===== config.mk =====
export PLATFORM = asap7
export DESIGN_NAME = btn_debounce_array
export DESIGN_NICKNAME = d
export VERILOG_FILES = /design/src/rtl/btn_pkg.sv /design/src/rtl/btn_debounce_chan.sv /design/src/rtl/btn_debounce_array.sv
export SDC_FILE = /design/constraint.sdc
export NUM_CORES = 1
export LEC_CHECK = 0
export ABC_AREA = 1
export BUFFER_PORTS_ARGS = -buffer_cell BUFx2_ASAP7_75t_R
export CAP_MARGIN = 20
export CORE_AREA = 1 1 13.2 13.4
export CORNER = TC
export DETAILED_ROUTE_END_ITERATION = 10
export DIE_AREA = 0 0 14.2 14.4
export PLACE_DENSITY_LB_ADDON = 0.08
export SETUP_SLACK_MARGIN = 30.0
export SLEW_MARGIN = 0
export SYNTH_ARGS = -nofsm -noshare
export SYNTH_HDL_FRONTEND = slang
export SYNTH_SLANG_ARGS = --single-unit

===== constraint.sdc =====
# times in ps, capacitances in fF
create_clock -name clk -period 375 [get_ports clk]
set_input_delay 37.5 -clock clk [delete_from_list [all_inputs] [get_ports clk]]
set_output_delay 37.5 -clock clk [all_outputs]
set_load 2 [all_outputs]

===== src/rtl/btn_pkg.sv =====
// Shared definitions for the button conditioner: channel state encoding and
// default timing constants (also referenced by the game top).
package btn_pkg;

  // Channel FSM state encoding
  localparam logic [1:0] S_IDLE     = 2'd0;
  localparam logic [1:0] S_PRESS_DB = 2'd1;
  localparam logic [1:0] S_HELD     = 2'd2;
  localparam logic [1:0] S_REL_DB   = 2'd3;

  // Default timing constants
  localparam int DEF_N_CH          = 4;
  localparam int DEF_DB_CYCLES     = 6000;
  localparam int DEF_REPEAT_DELAY  = 5000000;
  localparam int DEF_REPEAT_PERIOD = 1000000;

  // Larger of two integers, used to size the repeat counter
  function automatic int max_int(input int a, input int b);
    return (a > b) ? a : b;
  endfunction

endpackage


===== src/rtl/btn_debounce_chan.sv =====
// One button channel: 2-flop synchroniser, symmetric press/release debounce
// FSM, registered level/press/release outputs.
// Optional hold-to-repeat press pulses when BTN_AUTOREPEAT_EN is defined.
module btn_debounce_chan
  import btn_pkg::*;
#(
  parameter int ACTIVE_LOW    = 1,
  parameter int DB_CYCLES     = DEF_DB_CYCLES
`ifdef BTN_AUTOREPEAT_EN
  ,
  parameter int REPEAT_DELAY  = DEF_REPEAT_DELAY,
  parameter int REPEAT_PERIOD = DEF_REPEAT_PERIOD
`endif
) (
  input  logic clk,
  input  logic rst_n,
  input  logic key_raw,
  output logic key_level,
  output logic key_press,
  output logic key_release
);

  localparam int DB_W = $clog2(DB_CYCLES);
  localparam logic [DB_W-1:0] DB_LAST = DB_W'(DB_CYCLES - 1);

  logic            raw_pressed;
  logic [1:0]      sync_q, sync_d;
  logic            key_s;
  logic [1:0]      state_q, state_d;
  logic [DB_W-1:0] db_cnt_q, db_cnt_d;
  logic            key_level_q, key_level_d;
  logic            key_press_q, key_press_d;
  logic            key_release_q, key_release_d;
  logic            press_evt, release_evt;

  // Polarity is normalised ahead of the synchroniser so everything downstream
  // works in "1 = pressed" terms and reset loads the not-pressed level.
  assign raw_pressed = (ACTIVE_LOW != 0) ? ~key_raw : key_raw;
  assign key_s       = sync_q[1];

  // Shift the raw level through the two synchroniser stages
  always_comb begin
    sync_d = {sync_q[0], raw_pressed};
  end

  // Debounce FSM: a new level must hold for DB_CYCLES before it is accepted
  always_comb begin
    state_d     = state_q;
    db_cnt_d    = db_cnt_q;
    key_level_d = key_level_q;
    press_evt   = 1'b0;
    release_evt = 1'b0;
    case (state_q)
      S_IDLE: begin
        if (key_s) begin
          state_d  = S_PRESS_DB;
          db_cnt_d = '0;
        end
      end
      S_PRESS_DB: begin
        if (!key_s) begin
          state_d  = S_IDLE;
          db_cnt_d = '0;
        end else if (db_cnt_q == DB_LAST) begin
          state_d     = S_HELD;
          db_cnt_d    = '0;
          press_evt   = 1'b1;
          key_level_d = 1'b1;
        end else begin
          db_cnt_d = db_cnt_q + DB_W'(1);
        end
      end
      S_HELD: begin
        if (!key_s) begin
          state_d  = S_REL_DB;
          db_cnt_d = '0;
        end
      end
      S_REL_DB: begin
        if (key_s) begin
          state_d  = S_HELD;
          db_cnt_d = '0;
        end else if (db_cnt_q == DB_LAST) begin
          state_d     = S_IDLE;
          db_cnt_d    = '0;
          release_evt = 1'b1;
          key_level_d = 1'b0;
        end else begin
          db_cnt_d = db_cnt_q + DB_W'(1);
        end
      end
      default: begin
        state_d  = S_IDLE;
        db_cnt_d = '0;
      end
    endcase
  end

`ifdef BTN_AUTOREPEAT_EN
  localparam int RPT_MAX = max_int(REPEAT_DELAY, REPEAT_PERIOD);
  localparam int RPT_W   = (RPT_MAX > 1) ? $clog2(RPT_MAX) : 1;
  localparam logic [RPT_W-1:0] RD_LAST = RPT_W'(REPEAT_DELAY - 1);
  localparam logic [RPT_W-1:0] RP_LAST = RPT_W'(REPEAT_PERIOD - 1);

  logic [RPT_W-1:0] rpt_cnt_q, rpt_cnt_d;
  logic             rpt_periodic_q, rpt_periodic_d;
  logic             rpt_fire;

  // Repeat timer runs while the debounced level is high (HELD and REL_DB), so a
  // rejected release glitch keeps the cadence; a release pulse masks a repeat.
  always_comb begin
    rpt_cnt_d      = '0;
    rpt_periodic_d = 1'b0;
    rpt_fire       = 1'b0;
    if ((state_q == S_HELD) || (state_q == S_REL_DB)) begin
      rpt_cnt_d      = rpt_cnt_q + RPT_W'(1);
      rpt_periodic_d = rpt_periodic_q;
      if (rpt_cnt_q == (rpt_periodic_q ? RP_LAST : RD_LAST)) begin
        rpt_cnt_d      = '0;
        rpt_periodic_d = 1'b1;
        rpt_fire       = ~release_evt;
      end
    end
  end

  // Repeat timer state
  always_ff @(posedge clk or negedge rst_n) begin
    if (!rst_n) begin
      rpt_cnt_q      <= '0;
      rpt_periodic_q <= 1'b0;
    end else begin
      rpt_cnt_q      <= rpt_cnt_d;
      rpt_periodic_q <= rpt_periodic_d;
    end
  end

  // Press output merges the accepted press with repeat pulses
  always_comb begin
    key_press_d   = press_evt | rpt_fire;
    key_release_d = release_evt;
  end
`else
  // Press output is the accepted press only
  always_comb begin
    key_press_d   = press_evt;
    key_release_d = release_evt;
  end
`endif

  // Synchroniser, FSM and registered outputs
  always_ff @(posedge clk or negedge rst_n) begin
    if (!rst_n) begin
      sync_q        <= '0;
      state_q       <= S_IDLE;
      db_cnt_q      <= '0;
      key_level_q   <= 1'b0;
      key_press_q   <= 1'b0;
      key_release_q <= 1'b0;
    end else begin
      sync_q        <= sync_d;
      state_q       <= state_d;
      db_cnt_q      <= db_cnt_d;
      key_level_q   <= key_level_d;
      key_press_q   <= key_press_d;
      key_release_q <= key_release_d;
    end
  end

  assign key_level   = key_level_q;
  assign key_press   = key_press_q;
  assign key_release = key_release_q;

endmodule


===== src/rtl/btn_debounce_array.sv =====
// N-channel button conditioner for the game inputs: one independent
// btn_debounce_chan per key, outputs concatenated by channel index.
// Define BTN_AUTOREPEAT_EN to enable hold-to-repeat press pulses.
module btn_debounce_array
  import btn_pkg::*;
#(
  parameter int N_CH          = DEF_N_CH,
  parameter int ACTIVE_LOW    = 1,
  parameter int DB_CYCLES     = DEF_DB_CYCLES,
  parameter int REPEAT_DELAY  = DEF_REPEAT_DELAY,
  parameter int REPEAT_PERIOD = DEF_REPEAT_PERIOD
) (
  input  logic            clk,
  input  logic            rst_n,
  input  logic [N_CH-1:0] key_raw,
  output logic [N_CH-1:0] key_level,
  output logic [N_CH-1:0] key_press,
  output logic [N_CH-1:0] key_release
);

  // An illegal timing set shows up as this named block in the elaborated tree
  localparam bit CFG_OK = (DB_CYCLES >= 2) && (REPEAT_DELAY >= 1) && (REPEAT_PERIOD >= 1);
  if (!CFG_OK) begin : g_illegal_timing_config
  end

  // One fully independent conditioner per channel
  for (genvar i = 0; i < N_CH; i++) begin : g_chan
    btn_debounce_chan #(
      .ACTIVE_LOW    (ACTIVE_LOW),
      .DB_CYCLES     (DB_CYCLES)
`ifdef BTN_AUTOREPEAT_EN
      ,
      .REPEAT_DELAY  (REPEAT_DELAY),
      .REPEAT_PERIOD (REPEAT_PERIOD)
`endif
    ) u_chan (
      .clk         (clk),
      .rst_n       (rst_n),
      .key_raw     (key_raw[i]),
      .key_level   (key_level[i]),
      .key_press   (key_press[i]),
      .key_release (key_release[i])
    );
  end

endmodule


==> results.cfg, run 1 <==
[synth]
synth_cells = 521
yosys.area.top_type = DFFASRHQNx1
synth_cell_types = 31
yosys_warnings = 1
netlist_area_um2 = 73.0
ys_seq_elements = 80
ys_seq_area_share_pct = 41.6
syn_avg_cell_area_um2 = 0.140
synth_area_leaders = DFFASRHQNx1 (42%), NAND2x1 (8.9%), NOR2x1 (8.9%), OAI21x1 (4.5%), INVx1 (4.1%)
synth_top_area_share_pct = 41.6

[timing]
slew_violations = 0
fin_skew_ps = 4.55
finalHoldViolations = 0
finalSetupViolations = 0
relSlewSlack_pct = 54.6
period_needed_ps = 290
tightest_slew_ps = 145
fmax_mhz = 3450
tns_ps = 0
finalCritPeriodShare_pct = 77.2
rsz0062_at_grt = false
fin_ws_ps = 85.5

[power]
power.leakage_nw = 51.9
power_density_nw_per_um2 = 7720
swShare_pct = 43.2
peakVddDrop_uv = 2330
p_comb_share_pct = 35.3
clkPwrFrac_pct = 28.2
power.internal_mw = 0.358
power_frac_seq_pct = 36.5
p_switching_mw = 0.272

[worst_setup_path]
critPathMaxStageDelay_ps = 71
worstPathMaxFanout = 8
worst-path-buf-inv = 2
slowest_stage = DFFASRHQNx1
crit_arrival_ps = 346
cp-start-kind = register
required_ps = 432
crit_path_end_kind = register
crit_path_cell_trace = INVx1 -> NAND2x1 -> AND3x1 -> INVx3 -> AND2x2 -> AOI21x1 -> NOR2x1
setup.worst_path.class = register to register
cp_top_family = simple AND/OR/NAND/NOR gates

[cts]
cts.sinks = 80
numCtsBuffers = 9
clkTransAtPathRegs_ps = 25
insertion_delay_ps = 64
cts.htree.levels = 3
root_buffer = BUFx4
cts_tree = done
cts_buffer_depth = 2

[die]
die_area_um2 = 204
chipWidth_um = 14.2
core_area_um2 = 148
rows = 45
initial_utilization_pct = 49.4
pin_count = 18
die_h_um = 14.4

[placement]
place_congestion = 0.514
io_buffer_count = 17
hpwlAfterDp_um = 781
preCtsSetupSlack_ps = 86.0

[status]
status = completed

[final_layout]
area_growth_pct = 11.8
multi_input_area_um2 = 37.6
diodes = 0
drive_above_1_share_pct = 18.5
ff_latch_area_um2 = 30.3
fin_nets = 625
fillCellCount = 807

[route]
wl_per_cell_um = 1.48
drcViolationCount = 0
routed_via_density = 6.01
wl_um = 1060
drt_iter0_markers = 75
firstDrtPassIters = 2
drtAntennaViolNets = 0
via_count = 4286

[grt]
grt_overflow = 0
grt_pass1_wl_um = 1850
grt_usage_pct = 6.92
grt_pass1_vias = 4125
grt_start_max_net_pins = 81

[job]
maxCapViolations = 0

[hold_path]
hold_class = input port to register
-- cell usage in the layout, fill, tap and decap left out, types with 6 or more instances in the layout --
cell type    count
AND2x2          19
AND3x1           9
AO21x1          12
AOI21x1         21
BUFx2           26
BUFx4            9
DFFASRHQNx1     80
INVx1           68
NAND2x1         74
NAND3x1         12
NOR2x1          74
NOR2x2           8
NOR3x1          16
OA21x2           6
OAI21x1         28
OAI22x1         16
OR3x1            6
TIEHIx1         80
XNOR2x2          9
XOR2x2          16
-- power by group through the flow --
| stage | combinational [mW] | sequential [mW] | clock [mW] |
|---|---|---|---|
| 2_1_floorplan | 0.214 | 0.223 | 0 |
| 3_3_place_gp | 0.221 | 0.235 | 0 |
| 3_5_place_dp | 0.223 | 0.236 | 0 |
| 4_1_cts | 0.225 | 0.230 | 0.182 |
| 5_1_grt | 0.236 | 0.233 | 0.191 |
| 6_report | 0.222 | 0.230 | 0.178 |
-- kinds of logic after synthesis --
group / Yosys count / share of synthesized area, %
compound gates: 88 / 14.3
xor+xnor: 25 / 5.49
buf+inv: 95 / 6.81
flops: 80 / 41.6
other cells: 1 / 0.0599
simple gates: 232 / 31.8
-- synthesized netlist by cell type --
library cell / instances
INVx4: 1
AOI22x1: 1
NOR3x1: 16
DFFASRHQNx1: 80
NOR2x2: 8
NAND2x2: 4
OR4x1: 4
AND4x1: 3
BUFx2: 15
AND3x1: 9
AOI21x1: 21
AO21x1: 12
OR3x1: 6
NOR2x1: 74
TIEHIx1: 1
AND2x2: 19
OA21x2: 6
AND2x4: 1
INVx1: 68
OR2x2: 2
XNOR2x2: 9
NAND2x1: 74
XOR2x2: 16
OAI22x1: 16
INVx3: 2
NAND3x1: 12
BUFx3: 5
AOI211x1: 1
OAI21x1: 28
INVx2: 4
AO22x1: 3
-- worst paths after layout --
| path | from | end | slack (ps) | cells after the start |
|---|---|---|---|---|
| setup / recovery | g_chan[2].u_chan.sync_q[1] | g_chan[2].u_chan.db_cnt_q[10] | 85 | 7 |
| hold / removal | key_raw[2] | g_chan[2].u_chan.sync_q[0] | 5 | 4 |
| max in group asynchronous | rst_n | g_chan[1].u_chan.db_cnt_q[1] | 317 | 3 |
| hold reg to reg | g_chan[1].u_chan.sync_q[0] | g_chan[1].u_chan.sync_q[1] | 46 | 1 |
| min in group asynchronous | rst_n | g_chan[3].u_chan.db_cnt_q[10] | 11 | 3 |
| setup reg to reg | g_chan[2].u_chan.sync_q[1] | g_chan[2].u_chan.db_cnt_q[10] | 85 | 7 |
-- area by class of cell --
type,instances,share of cell area [%]
flip-flops and latches,80,37.2
tie cells,80,4.29
multi-input cells,345,46.1
inverters,75,4.22
clock buffers,14,2.27
well taps,90,3.22
repair buffers,28,2.61
clock inverters,1,0.0894
-- flip-flops by register name, summed over array words and instances, names as in the netlist --
register and flops:
g_chan.u_chan.db_cnt_q 52, g_chan.u_chan.key_press 4, g_chan.u_chan.sync_q 8, g_chan.u_chan.key_release 4
g_chan.u_chan.key_level 4, g_chan.u_chan.state_q 8
-- timing repair --
item,CTS,global route
hold buffers,8,1
setup buffers,0,0
endpoints found under the hold margin,4,2
gates resized for setup,0,0
-- worst min-delay path: stages --
cell and delay (ps):
BUFx2 13, BUFx2 15, BUFx2 15, INVx1 6
-- through the flow --
step | hold WS (ps) | util [%] | area [um^2] | instances | power, mW
floorplan | 16.3 | - | 76.4 | 600 | 0.437
global placement | 46.8 | 53.5 | 79.0 | 689 | 0.456
detailed placement | 47.1 | 53.5 | 79.0 | 689 | 0.458
CTS | 0.883 | 55.2 | 81.5 | 712 | 0.637
global route | 0.705 | 55.3 | 81.6 | 713 | 0.660
finish | 5.11 | 55.3 | 81.6 | 713 | 0.630
-- metal layers --
metal | global-route usage (%) | routed length [um] | part of all wire, %
M2 | 16.2 | 453 | 43
M3 | 13.8 | 531 | 50
M4 | 1.64 | 49 | 4.6
M5 | 2.28 | 23 | 2.2
M6 | 0 | 0 | 0
M7 | 0 | 0 | 0
(Power assumes the default switching activity.)
==> run 2: changes to the inputs <==
==> constraint.sdc (replaced) <==
# times in ps, capacitances in fF
create_clock -name clk -period 240 [get_ports clk]
set_input_delay 24 -clock clk [delete_from_list [all_inputs] [get_ports clk]]
set_output_delay 24 -clock clk [all_outputs]
set_load 2 [all_outputs]
==> results.cfg, run 2 (synthesis gave the netlist of run 1 again) <==
[hold_path]
hold_class = input port to asynchronous set/reset pin

[final_layout]
fin_util_pct = 67.2
top_register = g_chan.u_chan.db_cnt_q
fin_area_um2 = 99.2
final_cell_mix = BUFx3 (127), DFFASRHQNx1 (80), TIEHIx1 (80), NAND2x1 (61), INVx1 (59)
diodes = 0
drive_above_1_share_pct = 40.8
reg.largest.list = g_chan.u_chan.db_cnt_q: 52 flops, g_chan.u_chan.state_q: 8 flops, g_chan.u_chan.sync_q: 8 flops
fillCellCount = 786
area_growth_pct = 36.0
final_common_cell = BUFx3
largest_reg_flops = 52
fin_nets = 780

[timing]
relSlewSlack_pct = 71.7
fmax_mhz = 4200
fin_ws_ps = 2.01
finalHoldViolations = 0
rsz0062_at_grt = true
whs_ps = 4.78
tightest_slew_ps = 90.6
slew_violations = 0
period_needed_ps = 238
fin_skew_ps = 4.47
finalSetupViolations = 0
finalCritPeriodShare_pct = 99.2

[die]
die_area_um2 = 204
initial_utilization_pct = 49.4
core_area_um2 = 148
die_h_um = 14.4
rows = 45
pin_count = 18
chipWidth_um = 14.2

[placement]
io_buffer_count = 17
place_congestion = 0.522
preCtsSetupSlack_ps = -1.82
place_area_um2 = 88.3
hpwlAfterDp_um = 930

[power]
power_density_nw_per_um2 = 12100
finalPower_mw = 1.20
peakVddDrop_uv = 3860
power.leakage_nw = 84.7

[cts]
cts_tree = done
numCtsBuffers = 9
clkTransAtPathRegs_ps = 26
cts_buffer_depth = 2
insertion_delay_ps = 65
cts.htree.levels = 3
root_buffer = BUFx4
cts.sinks = 80

[route]
wl_um = 1260
drtAntennaViolNets = 0
wl_per_cell_um = 1.45
via_count = 4979
routed_via_density = 5.73
drcViolationCount = 0
drt_iter0_markers = 50
firstDrtPassIters = 2

[grt]
grt_util_m4_pct = 1.62
grt_pass1_wl_um = 2160
grt_overflow = 0
grt_use_m2_pct = 17.4
grt_usage_pct = 8.07
gr-usage-m3_pct = 17.4
grt_start_max_net_pins = 37
grt_pass1_vias = 4973
grt-busiest-layer = M2

[job]
maxCapViolations = 0

[status]
status = completed

[worst_setup_path]
setup.worst_path.class = register to register
rr_startpoint = g_chan[0].u_chan.state_q[1]
required_ps = 288
crit_path_end_kind = register
cp-start-kind = register
crit_arrival_ps = 286
worstPathMaxFanout = 5
critPathLaunch = g_chan[0].u_chan.state_q[1]
==> run 2: repair_timing <==
item	in CTS	in global routing
setup buffers	42	20
hold buffers	15	0
setup endpoints to repair	61	68
hold endpoints to repair	24	0
pin swaps	49	49
resized for setup	24	21
==> run 2: path summary, 6_finish.rpt <==
check | to | slack (ps) | depth (start not counted)
max reg2reg | g_chan[0].u_chan.db_cnt_q[8] | 2 | 6
max | g_chan[0].u_chan.db_cnt_q[8] | 2 | 6
max in group asynchronous | g_chan[0].u_chan.db_cnt_q[8] | 187 | 4
min | g_chan[3].u_chan.db_cnt_q[10] | 5 | 4
min in group clk | g_chan[3].u_chan.sync_q[0] | 8 | 5
min reg2reg | g_chan[2].u_chan.sync_q[1] | 46 | 1
==> run 2: final cells by class <==
cell class	count	area [um^2]	area share (%)
Timing Repair Buffer	183	17.0	17.1
Clock buffer	12	1.47	1.48
Tie cell	80	3.50	3.53
Clock inverter	4	0.306	0.309
Tap cell	90	2.62	2.64
Inverter	75	3.65	3.67
Multi-Input combinational cell	345	40.4	40.7
Sequential cell	80	30.3	30.6
==> run 2: routing by layer <==
layer / up-vias / wire [um]
M1: 2057 / -
M2: 2771 / 480
M3: 127 / 691
M4: 24 / 57
M5: 0 / 28
M6: 0 / 0
M7: - / 0
==> run 2: per-stage QoR <==
step / std cells / setup TNS [ps]
detailed placement: 776 / -1.82
floorplan: 600 / -324
global placement: 776 / 0
global route: 869 / -22.6
CTS: 849 / 0
finish: 869 / 0
==> run 2: where the power goes <==
group          internal [mW]  switching (mW)  total (mW)
registers              0.299          0.0388       0.338
clock network          0.120           0.142       0.261
logic                  0.279           0.325       0.604
==> run 2: worst max-delay path: stages (launching register included) <==
cell and delay, ps:
DFFASRHQNx1 75, XOR2x2 48, NOR2x2 23, NOR2x2 28
BUFx3 24, AOI21x1 10, NOR2x1 12
